## config.mk

```make
export PLATFORM = ihp-sg13g2
export DESIGN_NAME = dup_range_pairs
export DESIGN_NICKNAME = d
export VERILOG_FILES = /design/src/rtl/dup_range_pairs_range.sv /design/src/rtl/dup_range_pairs.sv
export SDC_FILE = /design/constraint.sdc
export NUM_CORES = 1
export LEC_CHECK = 0
export BUFFER_PORTS_ARGS = -buffer_cell sg13g2_buf_2
export CAP_MARGIN = 5
export CORE_MARGIN = 20
export CORE_UTILIZATION = 55
export DETAILED_ROUTE_END_ITERATION = 16
export GPL_ROUTABILITY_DRIVEN = 0
export PLACE_DENSITY = 0.87
export SLEW_MARGIN = 20
export SYNTH_ARGS = -nofsm -noshare
export SYNTH_HDL_FRONTEND = slang
export SYNTH_SLANG_ARGS = --single-unit
export TNS_END_PERCENT = 100
```

## constraint.sdc

```tcl
create_clock -name _clock -period 5.2 [get_ports _clock]
set_input_delay 0.26 -clock _clock [delete_from_list [all_inputs] [get_ports _clock]]
set_output_delay 0.26 -clock _clock [all_outputs]
set_load 0.01 [all_outputs]
```

## src/rtl/dup_range_pairs_range.sv

```systemverilog
// dup_range: producer that walks base, base+step, ... while below limit,
// presenting every range value v as two stream items, v then -v.
// Ports: _clock/_reset/_start control; base/limit/step arguments captured
// on _start; _valid/_ready/_0 carry one item per handshake; _done flags
// the end of the stream.
module dup_range (
    input  logic               _clock,
    input  logic               _reset,
    input  logic signed [31:0] base,
    input  logic signed [31:0] limit,
    input  logic signed [31:0] step,
    input  logic               _start,
    input  logic               _ready,
    output logic               _valid,
    output logic               _done,
    output logic signed [31:0] _0
);

    logic signed [31:0] cur_q, cur_d;
    logic signed [31:0] lim_q, lim_d;
    logic signed [31:0] stp_q, stp_d;
    logic               neg_q, neg_d;
    logic               run_q, run_d;
    logic               more;

    always_comb begin
        more   = run_q && (cur_q < lim_q);
        _valid = more;
        _done  = run_q && !more;
        _0     = neg_q ? -cur_q : cur_q;

        cur_d = cur_q;
        lim_d = lim_q;
        stp_d = stp_q;
        neg_d = neg_q;
        run_d = run_q;

        if (_start) begin
            cur_d = base;
            lim_d = limit;
            stp_d = step;
            neg_d = 1'b0;
            run_d = 1'b1;
        end else if (_reset) begin
            cur_d = '0;
            lim_d = '0;
            stp_d = '0;
            neg_d = 1'b0;
            run_d = 1'b0;
        end else if (more && _ready) begin
            // second copy of a value consumed: move to the next value
            if (neg_q) begin
                neg_d = 1'b0;
                cur_d = cur_q + stp_q;
            end else begin
                neg_d = 1'b1;
            end
        end
    end

    always_ff @(posedge _clock) begin
        cur_q <= cur_d;
        lim_q <= lim_d;
        stp_q <= stp_d;
        neg_q <= neg_d;
        run_q <= run_d;
    end

endmodule

```

## src/rtl/dup_range_pairs.sv

```systemverilog
// dup_range_pairs: pairs consecutive items of the dup_range stream and
// emits (a+b, k) per pair, or (a, k) for an unpaired tail item.
// Ports: _clock, _reset (sync, active-high), _start with base/limit/step,
// _ready in; _valid, _done, _0 (sum), _1 (pair index) out.
module dup_range_pairs (
    input  logic               _clock,
    input  logic               _reset,
    input  logic signed [31:0] base,
    input  logic signed [31:0] limit,
    input  logic signed [31:0] step,
    input  logic               _start,
    input  logic               _ready,
    output logic               _valid,
    output logic               _done,
    output logic signed [31:0] _0,
    output logic signed [31:0] _1
);

    localparam logic signed [31:0] S_DONE     = 32'sd0;
    localparam logic signed [31:0] S_GET_A    = 32'sd1;
    localparam logic signed [31:0] S_GET_B    = 32'sd2;
    localparam logic signed [31:0] S_EMIT     = 32'sd3;
    localparam logic signed [31:0] S_EMIT_ODD = 32'sd4;

    logic signed [31:0] state_q, state_d;
    logic signed [31:0] a_q, a_d;
    logic signed [31:0] b_q, b_d;
    logic signed [31:0] k_q, k_d;
    logic signed [31:0] sum_q, sum_d;
    logic signed [31:0] idx_q, idx_d;
    logic               valid_q, valid_d;
    logic               done_q, done_d;

    logic               p_valid;
    logic               p_done;
    logic               p_ready;
    logic signed [31:0] p_data;
    logic               advance;

    // registers only move when the output slot is free or being drained
    assign advance = _ready || !valid_q;

    // pull from the producer only when this cycle will actually latch it
    assign p_ready = !_start && !_reset && advance &&
                     (state_q == S_GET_A || state_q == S_GET_B);

    dup_range u_prod (
        ._clock (_clock),
        ._reset (_reset),
        .base   (base),
        .limit  (limit),
        .step   (step),
        ._start (_start),
        ._ready (p_ready),
        ._valid (p_valid),
        ._done  (p_done),
        ._0     (p_data)
    );

    always_comb begin
        state_d = state_q;
        a_d     = a_q;
        b_d     = b_q;
        k_d     = k_q;
        sum_d   = sum_q;
        idx_d   = idx_q;
        valid_d = valid_q;
        done_d  = 1'b0;

        if (_start) begin
            state_d = S_GET_A;
            k_d     = '0;
            valid_d = 1'b0;
        end else if (_reset) begin
            state_d = S_DONE;
            a_d     = '0;
            b_d     = '0;
            k_d     = '0;
            sum_d   = '0;
            idx_d   = '0;
            valid_d = 1'b0;
        end else if (advance) begin
            if (_ready) begin
                valid_d = 1'b0;
            end
            case (state_q)
                S_DONE: begin
                    done_d = 1'b1;
                end
                S_GET_A: begin
                    if (p_valid) begin
                        a_d     = p_data;
                        state_d = S_GET_B;
                    end else if (p_done) begin
                        state_d = S_DONE;
                    end
                end
                S_GET_B: begin
                    if (p_valid) begin
                        b_d     = p_data;
                        state_d = S_EMIT;
                    end else if (p_done) begin
                        state_d = S_EMIT_ODD;
                    end
                end
                S_EMIT: begin
                    sum_d   = a_q + b_q;
                    idx_d   = k_q;
                    valid_d = 1'b1;
                    k_d     = k_q + 32'sd1;
                    state_d = S_GET_A;
                end
                S_EMIT_ODD: begin
                    sum_d   = a_q;
                    idx_d   = k_q;
                    valid_d = 1'b1;
                    state_d = S_DONE;
                end
                default: begin
                    state_d = S_DONE;
                end
            endcase
        end
    end

    always_ff @(posedge _clock) begin
        state_q <= state_d;
        a_q     <= a_d;
        b_q     <= b_d;
        k_q     <= k_d;
        sum_q   <= sum_d;
        idx_q   <= idx_d;
        valid_q <= valid_d;
        done_q  <= done_d;
    end

    assign _valid = valid_q;
    assign _done  = done_q;
    assign _0     = sum_q;
    assign _1     = idx_q;

endmodule

```

==> impl_summary.log, run 1 <==
INFO  metric routed-wl-metal4 = 2.24 mm
INFO  metric power_leakage = 1.32 uW
INFO  metric final_routed_wirelength = 53.4 mm
INFO  metric die-area = 70800 um2
INFO  metric synth.yosys.warnings = 1
INFO  metric achievable-frequency = 0.319 GHz
INFO  metric post_route_cells_drive_above_1_share = 10.3%
INFO  metric post-route-cell-area = 32500 um2
INFO  metric worstPathArrival = 3.31 ns
INFO  metric worst_setup_path_start_kind = flop
INFO  metric min_period = 3.14 ns
INFO  metric postPlaceCellArea = 30500 um2
INFO  metric number_of_max_slew_violations_in_the_final_report = 0
INFO  metric reg2reg_depth = 18
INFO  metric layout.core_utilization = 64.6%
INFO  metric cell_count_after_synthesis = 1850
INFO  metric drt-metal2-wl = 27.7 mm
INFO  metric gr-usage-all-layers = 9.92%
INFO  metric maxCapViolCount = 0
INFO  metric seq_area_frac_synth = 45.8%
INFO  metric setup_violations = 0
INFO  metric hold_crit_class = in2reg
INFO  metric max_fanout_violation_count = 0
INFO  metric post_synth_most_frequent_cells = 263 x dfrbpq_1, 200 x inv_1, 185 x buf_1
INFO  metric worst_path_max_fanout = 8
INFO  metric post_layout_nonfiller_instances = 2206
INFO  metric ys_ff_latch = 263
INFO  metric hold_path_end = u_prod.cur_q[21]$_DFFE_PP_
INFO  metric power_per_cell_area = 167 nW/um2
INFO  metric worstPathRequired = 5.38 ns
INFO  metric initial_antenna_violation_count = 0
INFO  metric clock-skew-final = 0.0157 ns
INFO  metric timing_worst_setup_path_type = reg2reg
INFO  metric fin_setup_tns = 0 ns
INFO  metric io_pins = 166
INFO  metric slew_headroom = 80.4%
INFO  metric timing.final.crit_share = 60.3%
INFO  metric clock_pin_transition_on_the_worst_setup_and_hold_timing_paths = 0.03 ns
INFO  metric yosys.area.top_type_share = 45.8%
INFO  metric critPathTopFamily = compound AO/OA/AOI/OAI gates
INFO  metric start_util = 55.9%
INFO  metric syn_area = 28100 um2
INFO  metric outcome = completed
INFO  metric number_of_different_library_cells_in_the_post_synthesis_netlist = 38
INFO  metric clock_tree.root_cell = buf_8
INFO  metric insertion_delay = 0.31 ns
INFO  metric die-height = 266 um
INFO  metric r2r-end = a_q[0]$_SDFFCE_PP0P_
INFO  metric average_vias_per_placed_instance = 5.79
INFO  metric path_cells = inv_1 -> a221oi_1 -> a221oi_1 -> o21ai_1 -> a21o_1 -> a22oi_1 -> o21ai_1 -> nand4_1 -> a22oi_1 -> o21ai_1 -> nand4_1 -> a21oi_1 -> inv_1 -> nor4_1 -> o21ai_1 -> buf_1 -> buf_1 -> mux2_1
INFO  metric post_cts_hold_buffer_count = 0
INFO  metric place_inst = 2156
INFO  metric final_antenna_net_count = 0
INFO  metric dpl.hpwl = 42.4 mm
INFO  metric timing_worst_slew_pin_value = 0.491 ns
INFO  metric syn_area_per_cell = 15.2 um2
INFO  metric grt_pass1_vias = 12799
INFO  metric ys_dominant_reg_cell = dfrbpq_1
INFO  metric placement_rows = 59
INFO  metric slowest_delay = 0.40 ns
INFO  metric grt_max_degree = 9
INFO  metric critPathCaptureType = flop
INFO  metric core-area = 50300 um2
INFO  metric yosysMostFrequentCell = dfrbpq_1
INFO  metric routed-via-count = 12776
INFO  metric finalNetCount = 2300
INFO  metric cts_resized = 0
INFO  metric firstDrtPassIters = 5
INFO  metric drt_iter0_drc = 877
INFO  metric hold_depth = 3
INFO  metric finalHoldViolations = 0
INFO  metric ff2ff_setup_slack = 2.06 ns
INFO  metric critical_path.most_common_cell = o21ai_1
INFO  metric min_from = base[21]
INFO  metric grt.overflow.total = 0
INFO  metric synth.largest_area_cell = dfrbpq_1
INFO  metric area.growth.synth_to_final = 15.5%
INFO  metric numCtsBuffers = 42
INFO  metric critPathBufInv = 4
INFO  metric total_power = 5420 uW
INFO  metric diodes = 0
INFO  metric place.port_buffers = 165
INFO  metric die_w = 266 um
INFO  metric cts_sinks = 263
INFO  metric timing.rr.start = u_prod.cur_q[2]$_DFFE_PP_
INFO  metric rsz0062_at_grt = no
INFO  metric dr_wl_metal3 = 23.5 mm
INFO  metric grt_first_pass_wirelength = 84.6 mm
INFO  metric cts_post_setup_buffers_inserted = 0
INFO  metric power.ir.vdd_worst = 0.00353 V
INFO  metric remaining_drc_errors = 0
INFO  metric cts_max_path_bufs = 3
INFO  metric critical-path-slowest-cell = o21ai_1
INFO  metric ctsHtreeMaxLevel = 3
INFO  metric detail_route.wl_per_cell = 24.2 um
INFO  metric tap_cells = 0
INFO  metric cts_tree = built
INFO  metric synthTopCellsByArea = dfrbpq_1 46%, a22oi_1 5.7%, xnor2_1 5.2%
## layout make-up
| cell class | instances | area (um2) |
|---|---|---|
| clock buffer | 49 | 2030 |
| clock inverter | 1 | 5.44 |
| fill | 2448 | 17800 |
| inverter | 200 | 1090 |
| multi-input combinational | 1174 | 12400 |
| sequential | 263 | 12900 |
| tie | 263 | 1910 |
| timing repair buffer | 256 | 2160 |
## cell usage in the layout, fill, tap and decap left out, types with 8 or more instances in the layout
cell      count
a21oi_1      66
xor2_1       73
buf_2       165
a22oi_1     148
nand4_1      21
buf_8         9
or3_1        13
nand2_1     161
nand2b_1     33
dfrbpq_1    263
nand3_1      51
nor2_1      143
tiehi       263
a21o_1       26
a221oi_1     22
or2_1        29
mux2_1       67
buf_16       40
nor2b_1      18
nor4_1       10
o21ai_1     107
buf_1        91
xnor2_1     101
nand3b_1     13
and3_1        8
and2_1       23
inv_1       201
nor3_1       19
## stage by stage
stage / hold slack, ns / worst slack, ns
2_1_floorplan: 0.286 / 2.24
3_3_place_gp: 0.273 / 2.26
3_5_place_dp: 0.278 / 2.12
4_1_cts: 0.0876 / 2.09
5_1_grt: 0.0867 / 1.78
6_report: 0.114 / 2.06
## flip-flops by register name, summed over array words and instances (netlist names)
signal and count:
_valid 1, u_prod.cur_q 32, _1 32, u_prod.run_q 1, a_q 32, _0 32, k_q 32, u_prod.neg_q 1
u_prod.lim_q 32, state_q 3, _done 1, b_q 32, u_prod.stp_q 32
## worst register-to-register path, delay by kind of cell (launching register included)
kind / cells / stage delay, ns
mux: 1 / 0.22
buf+inv: 4 / 0.74
flops: 1 / 0.24
simple gates: 3 / 0.27
compound gates: 10 / 1.53
## routing by layer
layer | GRT usage [%] | vias up | share of wire, %
Metal1 | - | 6706 | -
Metal2 | 24.8 | 5672 | 52
Metal3 | 15.6 | 398 | 44
Metal4 | 0.203 | 0 | 4.2
Metal5 | 0 | - | 0
## kinds of logic after synthesis
kind of cell    after synthesis  synth area share [%]
flops                       263                  45.8
xor+xnor                    174                  8.98
other cells                   1                0.0258
simple gates                564                  17.3
compound gates              369                  13.6
mux                          67                  4.32
buf+inv                     412                  10.0
## where the power goes
| group | switching (uW) | internal, uW |
|---|---|---|
| combinational | 296 | 252 |
| sequential | 120 | 2900 |
| clock | 610 | 1240 |
| total | 1030 | 4390 |
## how the worst max path moves through the flow
stage	from	end	slack, ns	cells past startpoint
CTS	u_prod.cur_q[2]$_DFFE_PP_	a_q[0]$_SDFFCE_PP0P_	2.09	18
global route	u_prod.cur_q[2]$_DFFE_PP_	a_q[0]$_SDFFCE_PP0P_	1.78	18
finish	u_prod.cur_q[2]$_DFFE_PP_	a_q[0]$_SDFFCE_PP0P_	2.06	18
detailed placement	u_prod.cur_q[2]$_DFFE_PP_	a_q[4]$_SDFFCE_PP0P_	2.12	18
floorplan	state_q[1]$_SDFFE_PP0P_	k_q[31]$_SDFFE_PP0P_	2.24	22
global placement	u_prod.cur_q[17]$_DFFE_PP_	a_q[4]$_SDFFCE_PP0P_	2.26	18
Note: power is estimated with default switching activity, not from simulation.
==> run 2: changes to the inputs <==
==> constraint.sdc (replaced) <==
create_clock -name _clock -period 3.2 [get_ports _clock]
set_input_delay 0.16 -clock _clock [delete_from_list [all_inputs] [get_ports _clock]]
set_output_delay 0.16 -clock _clock [all_outputs]
set_load 0.01 [all_outputs]
==> run 2 against run 1 <==
  * Sequential power rose by 63%
  * Non-clock buffer count increased by 22
  * Highest routed layer is now Metal5
  * Maximum frequency increased by 5.9%
  * Clock-buffer cell count stayed put
  * Sequential share of layout area down 0.30 points
  * Largest power group unchanged
  * Clock skew decreased by 0.0033 ns
  * Sequential cell count unchanged
  * Routed wire length grew 1.6%
  * Critical path type unchanged
  * Setup slack worse by 1.8 ns
  * Design area increased by 0.75%
  * Largest cell class unchanged
  * Via count rose by 2.3%
==> impl_summary.log, run 2 (same netlist as run 1, synthesis figures left out) <==
INFO  metric outcome = completed
INFO  metric timing.final.crit_share = 92.5%
INFO  metric die_w = 266 um
INFO  metric rsz0062_at_grt = no
INFO  metric area_taken_by_multi_input_logic_gates = 12400 um2
INFO  metric finalNetCount = 2322
INFO  metric clock_pin_transition_on_the_worst_setup_and_hold_timing_paths = 0.03 ns
INFO  metric grt_first_pass_wirelength = 84.2 mm
INFO  metric internal_power = 7150 uW
INFO  metric remaining_drc_errors = 0
INFO  metric timing.hold.ws = 0.0323 ns
INFO  metric power_per_cell_area = 270 nW/um2
INFO  metric clock-skew-final = 0.0123 ns
INFO  metric dpl.hpwl = 42.6 mm
INFO  metric critPathCaptureType = flop
INFO  metric die-area = 70800 um2
INFO  metric power.combinational.fraction = 10.2%
INFO  metric core-area = 50300 um2
INFO  metric path_cells = nor2b_1 -> nor4_2 -> and3_2 -> and4_2 -> and2_2 -> nand4_1 -> buf_2 -> nor2_2 -> nand3_1 -> nor2_2 -> and4_1 -> and4_1 -> and4_2 -> and2_2 -> nand4_1 -> xor2_1 -> nor2_2
INFO  metric start_util = 55.9%
INFO  metric slew_headroom = 78.8%
INFO  metric register_area = 12900 um2
INFO  metric netSwitchingFraction = 19.0%
INFO  metric average_vias_per_placed_instance = 5.87
INFO  metric cts_max_path_bufs = 3
INFO  metric die-height = 266 um
INFO  metric gr-usage-all-layers = 9.97%
INFO  metric worstPathArrival = 3.15 ns
INFO  metric fill_cells = 2422
INFO  metric critPathTopFamily = simple AND/OR/NAND/NOR gates
INFO  metric cts_sinks = 263
INFO  metric grt.overflow.total = 0
INFO  metric clkPwrFrac = 34.2%
INFO  metric min_period = 2.96 ns
INFO  metric slowest_delay = 0.25 ns
INFO  metric power.ir.vdd_worst = 0.00825 V
INFO  metric routed-wl-metal4 = 3.26 mm
INFO  metric maxCapViolCount = 0
INFO  metric critical_path.most_common_cell = nor2_2
INFO  metric setup_violations = 0
INFO  metric share_seq_of_total_power = 55.6%
INFO  metric hold_crit_class = in2reg
INFO  metric most-common-layout-cells = 263 x dfrbpq_1, 263 x tiehi, 201 x inv_1
INFO  metric final_routed_wirelength = 54.3 mm
INFO  metric tap_cells = 0
INFO  metric ctsHtreeMaxLevel = 3
INFO  metric total_power = 8830 uW
INFO  metric finalHoldViolations = 0
INFO  metric post_route_cells_drive_above_1_share = 10.3%
INFO  metric max_fanout_violation_count = 0
INFO  metric drt_iter0_drc = 751
INFO  metric power_leakage = 1.31 uW
INFO  metric critPathBufInv = 1
INFO  metric numCtsBuffers = 42
INFO  metric grt_max_degree = 9
INFO  metric fin_setup_tns = 0 ns
INFO  metric timing_worst_slew_pin_value = 0.532 ns
INFO  metric detail_route.wl_per_cell = 24.4 um
INFO  metric net_switching_power = 1680 uW
INFO  metric achievable-frequency = 0.338 GHz
INFO  metric insertion_delay = 0.31 ns
INFO  metric firstDrtPassIters = 5
INFO  metric worst_path_max_fanout = 6
INFO  metric grt_pass1_vias = 12675
INFO  metric place.port_buffers = 165
INFO  metric critical-path-slowest-cell = and4_1
INFO  metric worst_setup_path_start_kind = flop
INFO  metric area.growth.synth_to_final = 16.4%
INFO  metric cts_resized = 0
INFO  metric routed-via-count = 13072
INFO  metric clock_tree.root_cell = buf_8
INFO  metric worstPathRequired = 3.39 ns
INFO  metric initial_antenna_violation_count = 0
INFO  metric drt-metal2-wl = 27.6 mm
INFO  metric diodes = 0
INFO  metric placement_rows = 59
INFO  metric final_antenna_net_count = 0
INFO  metric number_of_max_slew_violations_in_the_final_report = 0
INFO  metric cts_tree = built
INFO  metric timing_worst_setup_path_type = reg2reg
INFO  metric io_pins = 166
INFO  metric dr_wl_metal3 = 23.4 mm
run 2: cell count changes in the layout (fill, tap and decap cells not counted):
cell	change
buf_1	+11
dlygate4sd3_1	+9
buf_2	+2
run 2: repair_timing:
action	CTS	global route
endpoints found under the setup margin	0	1
hold endpoints to repair	7	2
setup buffers	0	1
hold buffers	7	2
run 2: worst paths after layout:
kind,start,endpoint,slack [ns],depth (start not counted)
max,_valid$_SDFFE_PP0P_,k_q[31]$_SDFFE_PP0P_,0.24,17
min,base[23],u_prod.cur_q[23]$_DFFE_PP_,0.03,3
max reg2reg,_valid$_SDFFE_PP0P_,k_q[31]$_SDFFE_PP0P_,0.24,17
min reg2reg,_0[29]$_SDFFCE_PP0P_,_0[29]$_SDFFCE_PP0P_,0.29,2
run 2: worst min-delay path, delay by kind of cell:
| family | cells | cell delay [ns] |
|---|---|---|
| AOI/OAI and AO/OA | 1 | 0.04 |
| and+or+nand+nor | 1 | 0.04 |
| buffers and inverters | 1 | 0.06 |
run 2: layer usage:
metal	track usage [%]	part of all wire, %	vias up
Metal5	0	0.015	-
Metal4	0.761	6.0	6
Metal3	15.4	43	483
Metal2	24.7	51	5820
Metal1	-	-	6763
run 2: layout make-up:
cell class	instances	area share, %
multi-input combinational	1174	38.0
inverter	200	3.32
sequential	263	39.3
tie	263	5.83
clock buffer	49	6.19
timing repair buffer	278	7.34
clock inverter	1	0.0166
run 2: power by group through the flow:
stage	combinational [uW]	sequential [uW]	clock, uW
3_3_place_gp	830	4920	0
5_1_grt	1000	4930	3160
6_report	903	4910	3010
4_1_cts	886	4910	3040
3_5_place_dp	868	4940	0
2_1_floorplan	820	4790	0
run 2: stage by stage:
stage / cell area (um2) / utilization [%] / setup WS [ns] / std cells
3_3_place_gp: 30600 / 60.7 / 0.357 / 2168
6_report: 32700 / 65.1 / 0.238 / 2228
5_1_grt: 32700 / 65.1 / 0.0362 / 2228
2_1_floorplan: 30000 / - / 0.237 / 2112
3_5_place_dp: 30600 / 60.7 / 0.241 / 2168
4_1_cts: 32700 / 65.0 / 0.201 / 2225
==> run 3: changes to the inputs <==
--- a/config.mk
+++ b/config.mk
@@ -12,7 +12,7 @@
 export DETAILED_ROUTE_END_ITERATION = 16
 export GPL_ROUTABILITY_DRIVEN = 0
 export PLACE_DENSITY = 0.87
-export SLEW_MARGIN = 20
+export SLEW_MARGIN = 30
 export SYNTH_ARGS = -nofsm -noshare
 export SYNTH_HDL_FRONTEND = slang
 export SYNTH_SLANG_ARGS = --single-unit
==> constraint.sdc (replaced) <==
create_clock -name _clock -period 3.2 [get_ports _clock]
set_input_delay 0.16 -clock _clock [delete_from_list [all_inputs] [get_ports _clock]]
set_output_delay 0.16 -clock _clock [all_outputs]
set_load 0.1 [all_outputs]
==> run 3 against run 2 <==
  * Sequential power about the same
  * Power is 0.13% higher
  * Sequential cell count is the same
  * Clock skew down 0.0021 ns
  * Largest power group unchanged
  * Highest routed layer unchanged
==> impl_summary.log, run 3 (same netlist as run 1, synthesis figures left out) <==
INFO  metric setup_violations = 0
INFO  metric min_from = base[1]
INFO  metric post_route_cells_drive_above_1_share = 10.6%
INFO  metric final_routed_wirelength = 53.4 mm
INFO  metric netSwitchingFraction = 19.1%
INFO  metric drt_iter0_drc = 727
INFO  metric routed-wl-metal4 = 2.46 mm
INFO  metric internal_power = 7150 uW
INFO  metric number_of_max_slew_violations_in_the_final_report = 0
INFO  metric io_pins = 166
INFO  metric remaining_drc_errors = 0
INFO  metric timing.final.crit_share = 93.3%
INFO  metric core-area = 50300 um2
INFO  metric detail_route.wl_per_cell = 24.1 um
INFO  metric worstPathRequired = 3.38 ns
INFO  metric final_common_cell = tiehi
INFO  metric firstDrtPassIters = 4
INFO  metric crit_path_start = _valid$_SDFFE_PP0P_
INFO  metric place.port_buffers = 165
INFO  metric clock_pin_transition_on_the_worst_setup_and_hold_timing_paths = 0.03 ns
INFO  metric ff2ff_setup_slack = 0.22 ns
INFO  metric average_vias_per_placed_instance = 5.74
INFO  metric dpl.hpwl = 42.6 mm
INFO  metric cts_max_path_bufs = 3
INFO  metric fin_setup_tns = 0 ns
INFO  metric reg2reg_depth = 16
INFO  metric hold_path_end = u_prod.cur_q[1]$_DFFE_PP_
INFO  metric power_per_cell_area = 270 nW/um2
INFO  metric rsz0062_at_grt = no
INFO  metric power.combinational.fraction = 10.4%
INFO  metric finalHoldViolations = 0
INFO  metric timing_worst_slew_pin_value = 0.523 ns
INFO  metric post_cts_hold_buffer_count = 2
INFO  metric net_switching_power = 1690 uW
INFO  metric die_w = 266 um
INFO  metric outcome = completed
INFO  metric power.ir.vdd_worst = 0.00887 V
INFO  metric clkPwrFrac = 34.0%
INFO  metric share_seq_of_total_power = 55.5%
INFO  metric gr-usage-all-layers = 9.84%
INFO  metric cts_sinks = 263
INFO  metric routed-via-count = 12731
INFO  metric final_antenna_net_count = 0
INFO  metric clock-skew-final = 0.0102 ns
INFO  metric most-common-layout-cells = 263 x tiehi, 262 x dfrbpq_1, 201 x inv_1
INFO  metric clock_tree.root_cell = buf_8
INFO  metric tap_cells = 0
INFO  metric post-route-cell-area = 32700 um2
INFO  metric hold_depth = 3
INFO  metric die-height = 266 um
INFO  metric diodes = 0
INFO  metric fill_cells = 2421
INFO  metric area.growth.synth_to_final = 16.3%
INFO  metric cts_resized = 0
INFO  metric grt_pass1_vias = 12639
INFO  metric ctsHtreeMaxLevel = 3
INFO  metric r2r-end = k_q[31]$_SDFFE_PP0P_
INFO  metric min_period = 2.98 ns
INFO  metric placement_rows = 59
INFO  metric timing.rr.start = _valid$_SDFFE_PP0P_
INFO  metric slew_headroom = 79.2%
INFO  metric start_util = 55.9%
INFO  metric cts_tree = built
INFO  metric critPathCaptureType = flop
INFO  metric initial_antenna_violation_count = 0
INFO  metric dr_wl_metal3 = 23.1 mm
INFO  metric insertion_delay = 0.31 ns
INFO  metric grt_max_degree = 9
INFO  metric hold_crit_class = in2reg
INFO  metric total_power = 8840 uW
INFO  metric worstPathArrival = 3.16 ns
INFO  metric numCtsBuffers = 42
INFO  metric highest_layer = Metal5
INFO  metric postPlaceCellArea = 30600 um2
INFO  metric max_fanout_violation_count = 0
INFO  metric achievable-frequency = 0.335 GHz
INFO  metric die-area = 70800 um2
INFO  metric worst_setup_path_start_kind = flop
INFO  metric drt-metal2-wl = 27.7 mm
INFO  metric cts_post_setup_buffers_inserted = 0
INFO  metric maxCapViolCount = 0
INFO  metric grt.overflow.total = 0
INFO  metric timing_worst_setup_path_type = reg2reg
INFO  metric finalNetCount = 2313
INFO  metric place_inst = 2163
INFO  metric worst_path_max_fanout = 6
INFO  metric power_leakage = 1.31 uW
INFO  metric grt_first_pass_wirelength = 83.4 mm
INFO  metric post_layout_nonfiller_instances = 2219
==> run 3: worst max path at each step <==
stage                                      end  slack, ns
floorplan                 k_q[31]$_SDFFE_PP0P_       0.12
finish                    k_q[31]$_SDFFE_PP0P_       0.22
detailed placement        k_q[31]$_SDFFE_PP0P_       0.23
global placement          k_q[31]$_SDFFE_PP0P_       0.35
CTS                       k_q[31]$_SDFFE_PP0P_       0.22
global route        u_prod.cur_q[30]$_DFFE_PP_       0.02
==> run 3: final cells by class <==
cell class	instances	area, um2	share of cell area (%)
Sequential cell	263	12900	39.4
Multi-Input combinational cell	1174	12400	38.0
Timing Repair Buffer	269	2370	7.23
Clock buffer	49	2030	6.20
Tie cell	263	1910	5.84
Inverter	200	1090	3.33
Clock inverter	1	5.44	0.0166
==> run 3: power by group through the flow <==
| stage | Sequential, uW | Combinational (uW) | Clock, uW |
|---|---|---|---|
| after floorplan | 4810 | 820 | 0 |
| after global placement | 4920 | 858 | 0 |
| after detailed placement | 4940 | 895 | 0 |
| after CTS | 4910 | 906 | 3030 |
| after global routing | 4940 | 1020 | 3150 |
| final | 4910 | 923 | 3010 |
==> run 3: per-layer routing <==
metal,vias to the layer above,GRT usage [%]
Metal1,6758,-
Metal2,5570,24.3
Metal3,396,15.5
Metal4,7,0.509
Metal5,-,0
==> run 3: critical path, stage by stage, from the launching register on <==
cell and delay, ns:
dfrbpq_2 0.18, nor2b_1 0.14, nor4_2 0.19, and3_2 0.21
and4_2 0.20, and2_2 0.15, nand4_1 0.18, nor2_2 0.12
nand3_1 0.17, nor2_2 0.13, and4_1 0.24, and4_1 0.24
and4_2 0.22, and2_2 0.13, nand4_1 0.15, xor2_1 0.14
nor2_2 0.06
==> run 3: metrics by stage <==
stage	hold WS (ns)	utilization (%)	setup slack, ns
6_report	0.0267	65.0	0.215
4_1_cts	0.000176	64.9	0.219
5_1_grt	0.000362	65.0	0.0156
3_5_place_dp	0.278	60.8	0.233
3_3_place_gp	0.274	60.8	0.351
2_1_floorplan	0.259	-	0.118
